File: config.mk
export PLATFORM = ihp-sg13g2
export DESIGN_NAME = seq_mult_flat
export DESIGN_NICKNAME = d
export VERILOG_FILES = /design/src/rtl/seq_mult_if.sv /design/src/rtl/seq_mult.sv /design/src/flat_wrapper.sv
export SDC_FILE = /design/constraint.sdc
export NUM_CORES = 1
export LEC_CHECK = 0
export ABC_AREA = 1
export BUFFER_PORTS_ARGS = -buffer_cell sg13g2_buf_4
export CAP_MARGIN = 20
export CORE_MARGIN = 22
export CORE_UTILIZATION = 59
export DETAILED_ROUTE_END_ITERATION = 10
export GPL_ROUTABILITY_DRIVEN = 0
export PLACE_DENSITY_LB_ADDON = 0.3
export SLEW_MARGIN = 10
export SYNTH_ARGS = -nofsm -noshare
export SYNTH_HDL_FRONTEND = slang
export SYNTH_SLANG_ARGS = --single-unit
export TNS_END_PERCENT = 5
File: constraint.sdc
create_clock -name clk -period 2.9 [get_ports clk]
set_input_delay 0.87 -clock clk [delete_from_list [all_inputs] [get_ports clk]]
set_output_delay 0.87 -clock clk [all_outputs]
set_load 0.01 [all_outputs]
File: src/rtl/seq_mult_if.sv
// seq_mult_if: operand/product handshake bundle for seq_mult.
//   master : upstream/downstream side (drives operands and out_ready)
//   slave  : the multiplier (drives in_ready, out_valid, a)
// Signals:
//   in_valid/in_ready   operand handshake
//   x, y, is_signed     operands and mode (WIDE bits each)
//   out_valid/out_ready product handshake
//   a                   product (2*WIDE bits)
interface seq_mult_if #(
  parameter int WIDE = 8
);
  logic              in_valid;
  logic              in_ready;
  logic [WIDE-1:0]   x;
  logic [WIDE-1:0]   y;
  logic              is_signed;
  logic              out_valid;
  logic              out_ready;
  logic [2*WIDE-1:0] a;

  modport master (
    output in_valid, x, y, is_signed, out_ready,
    input  in_ready, out_valid, a
  );

  modport slave (
    input  in_valid, x, y, is_signed, out_ready,
    output in_ready, out_valid, a
  );
endinterface

File: src/rtl/seq_mult.sv
// seq_mult: iterative signed/unsigned multiplier, 2*WIDE-bit exact product.
// Ports:
//   clk  rising-edge clock
//   rst  asynchronous active-high reset
//   bus  seq_mult_if.slave (in_valid/in_ready, x, y, is_signed,
//        out_valid/out_ready, a)
// Build option:
//   MULT_RADIX4_EN  radix-4 Booth recoding, WIDE/2 steps (WIDE must be even).
//                   Undefined: radix-2 shift-add, WIDE steps.
module seq_mult #(
  parameter int WIDE = 8
) (
  input  logic       clk,
  input  logic       rst,
  seq_mult_if.slave  bus
);
  localparam int PW = 2 * WIDE;
`ifdef MULT_RADIX4_EN
  localparam int STEPS = WIDE / 2;
  localparam int YW    = WIDE + 1;  // y with an implicit 0 below the LSB
`else
  localparam int STEPS = WIDE;
  localparam int YW    = WIDE;
`endif
  localparam int CW = $clog2(STEPS) + 1;

  if (WIDE < 2) begin : g_bad_wide
    $error("seq_mult: WIDE must be >= 2");
  end
`ifdef MULT_RADIX4_EN
  if (WIDE % 2 != 0) begin : g_odd_wide
    $error("seq_mult: WIDE must be even with MULT_RADIX4_EN");
  end
`endif

  typedef enum logic [1:0] {IDLE, CALC, DONE} state_t;

  state_t          state_q, state_d;
  logic [PW-1:0]   acc_q, acc_d;
  logic [PW-1:0]   mcand_q, mcand_d;   // x, extended to PW and pre-shifted
  logic [YW-1:0]   mplier_q, mplier_d; // y, consumed from the LSB end
  logic [CW-1:0]   cnt_q;
  logic            signed_q;
  logic [PW-1:0]   a_q;
  logic            accept, last_step;
  logic            in_ready_d, out_valid_d;

  assign accept    = (state_q == IDLE) && bus.in_valid;
  assign last_step = (cnt_q == CW'(STEPS - 1));

  // State register
  always_ff @(posedge clk or posedge rst) begin
    if (rst) state_q <= IDLE;
    else     state_q <= state_d;
  end

  // Next state
  always_comb begin
    state_d = state_q;
    unique case (state_q)
      IDLE:    if (bus.in_valid)  state_d = CALC;
      CALC:    if (last_step)     state_d = DONE;
      DONE:    if (bus.out_ready) state_d = IDLE;
      default: state_d = IDLE;
    endcase
  end

  // Outputs
  always_comb begin
    in_ready_d  = (state_q == IDLE);
    out_valid_d = (state_q == DONE);
  end

  assign bus.in_ready  = in_ready_d;
  assign bus.out_valid = out_valid_d;
  assign bus.a         = a_q;

  // One partial-product step
`ifdef MULT_RADIX4_EN
  logic [PW-1:0] pp, extra;
  always_comb begin
    pp = '0;
    case (mplier_q[2:0])
      3'b001, 3'b010: pp = mcand_q;
      3'b011:         pp = mcand_q << 1;
      3'b100:         pp = -(mcand_q << 1);
      3'b101, 3'b110: pp = -mcand_q;
      default:        pp = '0;
    endcase
    // Booth treats y as signed; unsigned y with its MSB set needs one more
    // digit (+1 at weight 2^WIDE), folded into the final step.
    extra    = (last_step && !signed_q && mplier_q[2]) ? (mcand_q << 2) : '0;
    acc_d    = acc_q + pp + extra;
    mcand_d  = mcand_q << 2;
    mplier_d = mplier_q >> 2;
  end
`else
  logic [PW-1:0] pp;
  always_comb begin
    pp = mplier_q[0] ? mcand_q : '0;
    // Signed y: the MSB carries negative weight.
    if (last_step && signed_q) acc_d = acc_q - pp;
    else                       acc_d = acc_q + pp;
    mcand_d  = mcand_q << 1;
    mplier_d = mplier_q >> 1;
  end
`endif

  // Datapath registers
  always_ff @(posedge clk or posedge rst) begin
    if (rst) begin
      acc_q    <= '0;
      mcand_q  <= '0;
      mplier_q <= '0;
      cnt_q    <= '0;
      signed_q <= 1'b0;
      a_q      <= '0;
    end else if (accept) begin
      acc_q    <= '0;
      cnt_q    <= '0;
      signed_q <= bus.is_signed;
      mcand_q  <= bus.is_signed ? {{WIDE{bus.x[WIDE-1]}}, bus.x}
                                : {{WIDE{1'b0}}, bus.x};
`ifdef MULT_RADIX4_EN
      mplier_q <= {bus.y, 1'b0};
`else
      mplier_q <= bus.y;
`endif
    end else if (state_q == CALC) begin
      acc_q    <= acc_d;
      mcand_q  <= mcand_d;
      mplier_q <= mplier_d;
      cnt_q    <= cnt_q + CW'(1);
      if (last_step) a_q <= acc_d;
    end
  end
endmodule

File: src/flat_wrapper.sv
// flat-port wrapper written by rule: the top's interface ports become plain ports
module seq_mult_flat 
#(
  parameter int WIDE = 8
)
  (clk, rst, bus_in_valid, bus_x, bus_y, bus_is_signed, bus_out_ready, bus_in_ready, bus_out_valid, bus_a);
  seq_mult_if #(.WIDE(WIDE)) bus_i ();
  input  logic clk;
  input  logic rst;
  input wire logic [$bits(bus_i.in_valid)-1:0] bus_in_valid;
  input wire logic [$bits(bus_i.x)-1:0] bus_x;
  input wire logic [$bits(bus_i.y)-1:0] bus_y;
  input wire logic [$bits(bus_i.is_signed)-1:0] bus_is_signed;
  input wire logic [$bits(bus_i.out_ready)-1:0] bus_out_ready;
  output wire logic [$bits(bus_i.in_ready)-1:0] bus_in_ready;
  output wire logic [$bits(bus_i.out_valid)-1:0] bus_out_valid;
  output wire logic [$bits(bus_i.a)-1:0] bus_a;
  assign bus_i.in_valid = bus_in_valid;
  assign bus_i.x = bus_x;
  assign bus_i.y = bus_y;
  assign bus_i.is_signed = bus_is_signed;
  assign bus_i.out_ready = bus_out_ready;
  assign bus_in_ready = bus_i.in_ready;
  assign bus_out_valid = bus_i.out_valid;
  assign bus_a = bus_i.a;
  seq_mult #(.WIDE(WIDE)) u_core (.clk(clk), .rst(rst), .bus(bus_i));
endmodule
# Word level (Yosys, flattened, before mapping)
# Index checks and enable logic that the tools add are counted.
[classes]
add_sub_neg = 3
eq_ne = 6
muxes = 15
bitwise = 1
reduce_logical = 6
[ops]
columns = ["operator", "count"]
rows = [
  ["$mux W16", 7],
  ["$add A16 B16 Y16", 1],
  ["$mux W8", 2],
  ["$sub A16 B16 Y16", 1],
  ["$mux W4", 2],
  ["$mux W2", 3],
  ["$pmux W2 S3", 1],
  ["$reduce_and A3 Y1", 2],
  ["$add A4 B1 Y4 const B", 1],
  ["$eq A4 B3 Y1 const B", 1],
  ["$ne A2 B2 Y1 const B", 2],
  ["$eq A2 B1 Y1 const B", 1],
  ["$eq A2 B2 Y1 const B", 1],
  ["$logic_and A1 B1 Y1", 2],
  ["$logic_not A2 Y1", 1],
  ["$ne A2 B1 Y1 const B", 1],
  ["$reduce_bool A2 Y1", 1],
  ["$not A1 Y1", 1],
]
[word_totals]
register_bits = 63
input_bits = 21
output_inout_bits = 18
wordCells = 38

# Longest topological paths before layout
# Gate-level depths: netlist (run 1).
[logic_depth]
depth_word = 5
ltp_mapped = 27
ltp_nobuf = 26

# Worst setup path before layout (run 1)
# No wires, ideal clock.
[synth_timing]
path_kind = "reg2reg"
from = "register u_core.cnt_q[0]"
to = "register u_core.acc_q[15]"
setup_ps = 118
arrival_time_ps = 1934
t_required_ps = 2782
setup_slack_ps = 848
path_stages_with_launch = 23
n_path_buf = 1
synth_period_minus_slack_ps = 2052
cell_sequence = "dfrbpq_1 nand2_2 nor2b_2 nand3_1 buf_4 inv_2 o21ai_1 o21ai_1 a21o_2 nand3_1 nor2b_2 nor2_1 o21ai_1 xor2_1 nand2b_1 nand2_1 inv_1 nand2_2 nand2_2 nand2_1 nand2_1 nand3_1 nand2_1"
[synth_via]
elab_chain_cells = 5
[synth_rtl]
columns = ["element", "line_no", "text"]
rows = [
  ["from (decl)", "seq_mult.sv:42", "logic [CW-1:0] cnt_q;"],
  ["from (signal assigned)", "seq_mult.sv:133", "cnt_q <= cnt_q + CW'(1);"],
  ["$eq A4 B3 Y1", "seq_mult.sv:49", "assign last_step = (cnt_q == CW'(STEPS - 1));"],
  ["$logic_and A1 B1 Y1", "seq_mult.sv:102", "if (last_step && signed_q) acc_d = acc_q - pp;"],
  ["$mux W16", "seq_mult.sv:102", ""],
  ["$mux W16", "seq_mult.sv:129", "end else if (state_q == CALC) begin"],
  ["$mux W16", "seq_mult.sv:118", "end else if (accept) begin"],
  ["to (signal assigned)", "seq_mult.sv:112", "acc_q <= '0;"],
  ["to (signal assigned)", "seq_mult.sv:119", "acc_q <= '0;"],
  ["to (signal assigned)", "seq_mult.sv:130", "acc_q <= acc_d;"],
  ["to (decl)", "seq_mult.sv:39", "logic [PW-1:0] acc_q, acc_d;"],
]
# No other way between the ends. The select of a mux whose other input is x is not followed.
# A chain may end at the register's enable or synchronous reset.

# Worst setup path in the final report (run 1)
# Same ends and word-level chain as after synthesis.

==> metrics.txt, run 1 <==
Synth Cell Area=6314 µm²; ANT cells=0; DR WL Metal3=4.877 mm; CP endpoint kind=flip-flop; worst-margin pin slew=0.3850 ns; Die Span Y=147.5 µm; IO Port Bufs=38; Via density=5.956; Initial Util=59.95%; first-pass GRT wire length=18.19 mm; hold buffers post-CTS=0; crit-path most repeated cell=nand3_1; Largest delay share family, worst path=simple AND/OR/NAND/NOR gates; clock slew at reported path FFs=0.03 ns; Routed Antenna Nets=0; Req. time, crit path=3.11 ns; number of hold violations in the final report=0; Slew Limit Fails=0; initial DRC count=211; post-synthesis register bit count=63; post-CTS setup buffers=0; detailed-route via count=3097; slowest stage delay, CP=0.26 ns; Crit Path Category=reg -> reg; Layout area overhead=16.67%; Metal2 wire length=5.933 mm; Period Utilization, post-route=86.22%; startpoint types=flip-flop; Die Wd=147.5 µm; Seq/Total Area, Yosys=48.88%; CTS HTree Levels=4; Final min period=2.501 ns; worst skew pair latency=0.33 ns; worst rel slew slack=84.65%; antenna violations before repair=0; synthesized area per cell=14.09 µm²; I/O pin count=39; Hold Slack=0.2902 ns; clock sinks=63; total grt overflow=0; final setup violating endpoints=0; max-fanout violation count=1; CTS root buf=buf_4; min-delay worst type=reg -> reg; Post-CTS Resized=0; status=finished, violations left; CTS tree=built; CTS Buffer Depth=2; full die area=21740 µm²; DRC violations left=0; final design utilization=69.94%; share of cells above drive strength 1=14.23%; all-layer global routing usage=7.438%; Layout Skew=0.004391 ns; core region area=10530 µm²; Metal4 wire len=432 µm; Worst path slowest cell=nand3_1; Finished Layout Cells=520; synthesized instance count=448; unrepaired setup endpoints after global routing=false; Crit Path Max Fanout=7; number of global-route vias before repair=3044; setup TNS=0 ns; Routed WL=11.24 mm; Num CTS Buffers=17; DR top layer=Metal4; Final #Nets=542; maxcap violations=0; tap cells=0; post-DP HPWL=8.832 mm; Yosys cell types=24; wire per inst=21.62 µm; critical path arrival=2.71 ns; Buf/Inv on CP=2; Rows=27; synth warn=1; First-pass DRT Iterations=4; syn nets=469; fmax=0.3999 GHz; failing checks=max-fanout violations; pin count of the biggest net entering global routing=17; CP Cell Sequence=nand2_2 -> nor2b_2 -> nand3_1 -> buf_1 -> nand2_1 -> o21ai_1 -> o21ai_1 -> a21o_2 -> nand3_1 -> nor2b_2 -> nor2_1 -> o21ai_1 -> xor2_1 -> nand2b_1 -> nand2_1 -> inv_1 -> nand2_2 -> nand2_2 -> nand3_1 -> nand3_1 -> nand2_1; cell count after placement=502
[registers in the layout, indices dropped and copies added (netlist names)]
| name | flops |
|---|---|
| u_core.acc_q | 16 |
| u_core.bus.a | 16 |
| u_core.cnt_q | 4 |
| u_core.mcand_q | 16 |
| u_core.mplier_q | 8 |
| u_core.signed_q | 1 |
| u_core.state_q | 2 |
[tightest hold or removal path, cell delays in order (launching register included)]
cell,delay [ns]
dfrbpq_1,0.18
nand2_1,0.04
o21ai_1,0.04
[kinds of logic after synthesis]
| logic type | after synthesis | synth area share, % |
|---|---|---|
| AND/OR/NAND/NOR | 175 | 22.73 |
| AO/OA/AOI/OAI | 110 | 16.37 |
| flip-flops | 63 | 48.88 |
| buffers and inverters | 82 | 7.759 |
| XOR/XNOR | 16 | 3.678 |
| multiplexers | 2 | 0.5748 |
[through the flow]
| stage | setup WS (ns) | instance area (µm²) |
|---|---|---|
| final | 0.3995 | 7366 |
| after global routing | 0.1413 | 7366 |
| after CTS | 0.4294 | 7366 |
| after detailed placement | 0.4458 | 6969 |
| after global placement | 0.5494 | 6969 |
| after floorplan | 0.7179 | 6314 |
[metal layers]
layer | GRT usage [%] | up-vias
Metal1 | - | 1641
Metal2 | 19.19 | 1378
Metal5 | 0 | -
Metal4 | 0 | 0
Metal3 | 11.51 | 78
[Yosys cell counts, drive strengths merged]
cell	count	area, µm²
and2	4	36.29
o21ai	76	689.5
or2	1	9.072
mux2	2	36.29
nand3b	3	38.10
nand3	27	244.9
a21oi	17	154.2
xor2	5	72.58
nand4	1	10.89
buf	15	123.4
nand2b	9	81.65
inv	67	366.5
dfrbpq	63	3086
a22oi	15	162.7
a21o	2	27.22
xnor2	11	159.7
nand2	110	841.9
nor2	13	94.35
nor2b	7	78.02
[path summary, 6_finish.rpt]
path,to,cells after the start,start,slack (ns)
setup / recovery,u_core.acc_q[15],21,u_core.cnt_q[0],0.40
hold / removal,u_core.bus.a[7],2,u_core.bus.a[7],0.29
setup reg to reg,u_core.acc_q[15],21,u_core.cnt_q[0],0.40
hold reg to reg,u_core.bus.a[7],2,u_core.bus.a[7],0.29
max in group asynchronous,u_core.bus.a[2],5,rst,1.40
min in group asynchronous,u_core.acc_q[11],2,rst,0.91
[layout make-up]
class,instances,area (µm²)
multi-input combinational,303,2738
sequential,63,3086
clock inverter,1,5.443
clock buffer,17,391.9
fill,515,3166
inverter,67,366.5
timing repair buffer,69,778.4
[placed cells by master (no fill, tap or decap)]
master,count
a21o_1,1
a21o_2,1
a21oi_1,17
a22oi_1,15
and2_1,4
buf_1,30
buf_2,1
buf_4,39
buf_8,16
dfrbpq_1,63
inv_1,67
inv_2,1
mux2_1,2
nand2_1,98
nand2_2,12
nand2b_1,9
nand3_1,27
nand3b_1,3
nand4_1,1
nor2_1,13
nor2b_1,3
nor2b_2,4
o21ai_1,76
or2_1,1
xnor2_1,11
xor2_1,5
Power of run 1 is not shown: default switching activity piles up to over one toggle a cycle in this logic, so the estimate is an artifact.
==> inputs of run 2 (changes only) <==
Settings changed: ABC_AREA 1 to unset, CAP_MARGIN 20 to 30, CORE_UTILIZATION 59 to 60.
==> metrics.txt, run 2 <==
Final #Nets=588; Routed Antenna Nets=0; status=finished, violations left; Hold Path Depth=2; post-CTS setup buffers=0; Setup WS pre-CTS=0.2922 ns; clock slew at reported path FFs=0.03 ns; clock sinks=63; number of hold violations in the final report=0; top-area cell type share of the netlist area=41.79%; Crit Path Max Fanout=8; CTS tree=built; initial DRC count=295; FILL cells=604; total grt overflow=0; Finished Layout Cells=566; worst-margin pin slew=0.3222 ns; detailed-route via count=3705; max-fanout violation count=1; final setup violating endpoints=0; setup TNS=0 ns; Reg area=3086 µm²; Req. time, crit path=3.11 ns; hold buffers post-CTS=0; share of cells above drive strength 1=10.42%; Post-CTS Resized=0; cell count after placement=545; Die Span Y=155.0 µm; wire per inst=23.49 µm; First-pass DRT Iterations=4; fmax=0.3861 GHz; synth warn=1; Metal2 wire length=7.098 mm; post-synthesis register bit count=63; post-DP HPWL=10.32 mm; synthesized area per cell=14.54 µm²; Metal4 wire len=594 µm; first-pass GRT wire length=21.83 mm; CTS HTree Levels=4; maxcap violations=0; CTS Buffer Depth=2; Synth Cell Area=7386 µm²; Synth top cells by count=nand2_1 (82), dfrbpq_1 (63), o21ai_1 (62); cell depth of the worst flop-to-flop path=14; Initial Util=61.03%; Via density=6.546; Layout Skew=0.006303 ns; Area contributors post-synth=dfrbpq_1 (42%), nand2_1 (8.1%), o21ai_1 (7.6%), xnor2_1 (5.1%), a22oi_1 (3.8%); startpoint types=flip-flop; CP endpoint kind=flip-flop; syn nets=529; commonest cells after routing, fill and taps aside=nand2_1 (82), dfrbpq_1 (63), o21ai_1 (62); most frequent cell after synthesis=nand2_1; IO Port Bufs=38; Layout area overhead=10.73%; tap cells=0; Seq/Total Area, Yosys=41.79%; Routed WL=13.29 mm; Period Utilization, post-route=89.30%; Slew Limit Fails=0; worst skew pair latency=0.33 ns; Num CTS Buffers=17; multi-input logic area=3703 µm²; pin count of the biggest net entering global routing=17; critical path arrival=2.80 ns; ANT cells=0; Yosys cell types=30; core region area=12100 µm²; antenna violations before repair=0; worst rel slew slack=87.15%; Crit Path Category=reg -> reg; I/O pin count=39; all-layer global routing usage=7.938%; full die area=24010 µm²; failing checks=max-fanout violations; area leader, netlist=dfrbpq_1; CTS root buf=buf_4; unrepaired setup endpoints after global routing=false; synthesized instance count=508; DR WL Metal3=5.570 mm; most common cell after layout, fill and taps aside=nand2_1; Die Wd=155.0 µm; DRC violations left=0; Main synth FF type=dfrbpq_1; number of global-route vias before repair=3579; Hold Slack=0.2854 ns; Final min period=2.590 ns; min-delay worst type=reg -> reg; Rows=29; worst setup margin=0.3103 ns
[run 2: routing by layer]
metal   track usage, %  share of wire (%)  vias up
Metal1               -                  -     1902
Metal2           20.46                 53     1679
Metal3           12.20                 42      120
Metal4          0.1156                4.5        4
Metal5               0               0.23        -
[run 2: logic make-up after synthesis]
logic type	Yosys count	synth area share [%]
flops	63	41.79
simple gates	207	23.71
mux	6	1.474
buf+inv	63	8.083
compound gates	130	17.28
xor+xnor	39	7.665
[run 2: stage by stage]
step / utilization (%) / cell area, µm²
floorplan: - / 7386
global placement: 64.11 / 7758
detailed placement: 64.11 / 7758
CTS: 67.39 / 8156
global route: 67.59 / 8179
finish: 67.59 / 8179
[run 2: final timing paths]
path | startpoint | to | slack [ns]
max | u_core.signed_q | u_core.acc_q[14] | 0.31
min | u_core.bus.a[15] | u_core.bus.a[15] | 0.29
max reg2reg | u_core.signed_q | u_core.acc_q[14] | 0.31
min reg2reg | u_core.bus.a[15] | u_core.bus.a[15] | 0.29
max in group asynchronous | rst | u_core.acc_q[5] | 1.41
min in group asynchronous | rst | u_core.mcand_q[14] | 0.84
[run 2: cell type report]
class | count | share of cell area, %
flip-flops and latches | 63 | 37.73
repair buffers | 84 | 10.87
clock inverters | 1 | 0.06655
multi-input cells | 382 | 45.28
clock buffers | 17 | 4.791
inverters | 19 | 1.264
[run 2: critical path, cell delays in order, from the launching register on]
cell and delay (ns):
dfrbpq_1 0.22, nor2b_1 0.31, a221oi_1 0.17, o21ai_1 0.16, nand3_1 0.15, a221oi_1 0.16, buf_2 0.12, nand3_1 0.12
a22oi_1 0.21, nand4_1 0.23, nand4_1 0.11, nand3b_1 0.18, xnor2_1 0.13, a21oi_1 0.09, o21ai_1 0.08
Power of run 2 is left out for the same reason.
==> inputs of run 3 (changes only) <==
Settings changed: CORE_UTILIZATION 60 to 62.
Clock period 2.9 ns to 3.15 ns, I/O delays scaled along.
==> metrics.txt, run 3 (synthesis gave the netlist of run 2 again) <==
Via density=6.563; most common cell after layout, fill and taps aside=nand2_1; Metal4 wire len=654 µm; unrepaired setup endpoints after global routing=false; Final min period=2.700 ns; Crit Path Max Fanout=7; Metal2 wire length=6.969 mm; hold buffers post-CTS=0; fmax=0.3704 GHz; CTS tree=built; Hold Slack=0.2840 ns; total grt overflow=0; Layout area overhead=10.24%; failing checks=max-fanout violations; wire per inst=23.36 µm; ANT cells=0; startpoint types=flip-flop; maxcap violations=0; Crit Path Category=reg -> reg; Worst path slowest cell=nor3_1; pin count of the biggest net entering global routing=17; setup TNS=0 ns; worst rel slew slack=85.11%; critical path arrival=2.91 ns; CP endpoint kind=flip-flop; core region area=11530 µm²; max-fanout violation count=1; Period Utilization, post-route=85.72%; Slew Limit Fails=0; status=finished, violations left; post-DP HPWL=10.22 mm; antenna violations before repair=0; Routed WL=13.11 mm; all-layer global routing usage=7.829%; worst-margin pin slew=0.3735 ns; clock sinks=63; final setup violating endpoints=0; IO Port Bufs=38; number of global-route vias before repair=3612; first-pass GRT wire length=21.47 mm; CP Cell Sequence=nor3_1 -> buf_1 -> a21oi_1 -> xnor2_1 -> nor2_1 -> a221oi_1 -> nand3_1 -> a22oi_1 -> nand4_1 -> nand4_1 -> nand3b_1 -> xnor2_1 -> nand3b_1 -> o21ai_1; CTS root buf=buf_4; Initial Util=64.05%; Post-CTS Resized=0; Num CTS Buffers=17; number of hold violations in the final report=0; commonest cells after routing, fill and taps aside=nand2_1 (82), dfrbpq_1 (63), o21ai_1 (62); Die Wd=153.2 µm; I/O pin count=39; slowest stage delay, CP=0.30 ns; First-pass DRT Iterations=4; Req. time, crit path=3.36 ns; detailed-route via count=3682; min-delay worst type=reg -> reg; FILL cells=562; CTS Buffer Depth=2; share of cells above drive strength 1=10.52%; CTS HTree Levels=4; tap cells=0; initial DRC count=312; DRC violations left=0; Final #Nets=583; Layout Skew=0.004693 ns; Die Span Y=153.2 µm; clock slew at reported path FFs=0.03 ns; post-CTS setup buffers=0; DR WL Metal3=5.482 mm; Routed Antenna Nets=0; Rows=28; worst skew pair latency=0.33 ns; full die area=23450 µm²
==> run 3: cell types whose count changed in the layout (fill, tap and decap cells not counted), sizes merged <==
| cell | delta |
|---|---|
| buf | -5 |
==> run 3: layer usage <==
layer / vias to the layer above / part of all wire [%] / global-route usage (%)
Metal1: 1885 / - / -
Metal4: 0 / 5.0 / 0.1761
Metal2: 1673 / 53 / 20.54
Metal5: - / 0 / 0
Metal3: 124 / 42 / 11.69
==> run 3: final cells by class <==
| cell class | instances | area (µm²) | area share [%] |
|---|---|---|---|
| clock inverter | 1 | 5.443 | 0.06684 |
| multi-input combinational | 382 | 3703 | 45.48 |
| inverter | 19 | 103.4 | 1.270 |
| clock buffer | 17 | 391.9 | 4.813 |
| sequential | 63 | 3086 | 37.90 |
| timing repair buffer | 79 | 852.8 | 10.47 |
==> run 3: worst max-delay path, delay by kind of cell, from the launching register on <==
| kind | cells | cell delay, ns |
|---|---|---|
| AO/OA/AOI/OAI | 4 | 0.61 |
| flip-flops | 1 | 0.23 |
| buffers and inverters | 1 | 0.21 |
| AND/OR/NAND/NOR | 7 | 1.23 |
| XOR/XNOR | 2 | 0.29 |
==> run 3: final timing paths <==
| check | startpoint | endpoint | slack, ns | depth (start not counted) |
|---|---|---|---|---|
| max in group asynchronous | rst | u_core.bus.a[13] | 1.60 | 4 |
| min reg2reg | u_core.bus.a[5] | u_core.bus.a[5] | 0.28 | 2 |
| max reg2reg | u_core.mcand_q[2] | u_core.acc_q[14] | 0.45 | 14 |
| min | u_core.bus.a[5] | u_core.bus.a[5] | 0.28 | 2 |
| max | u_core.mcand_q[2] | u_core.acc_q[14] | 0.45 | 14 |
| min in group asynchronous | rst | u_core.cnt_q[2] | 0.98 | 2 |
==> run 3: metrics by stage <==
stage,utilization [%],instance area [µm²],worst slack (ns),std cells
detailed placement,67.16,7746,0.5249,543
floorplan,-,7386,0.8929,508
global placement,67.16,7746,0.6929,543
CTS,70.61,8143,0.5133,561
global route,70.61,8143,0.2026,561
finish,70.61,8143,0.4499,561
Power of run 3 is left out for the same reason.
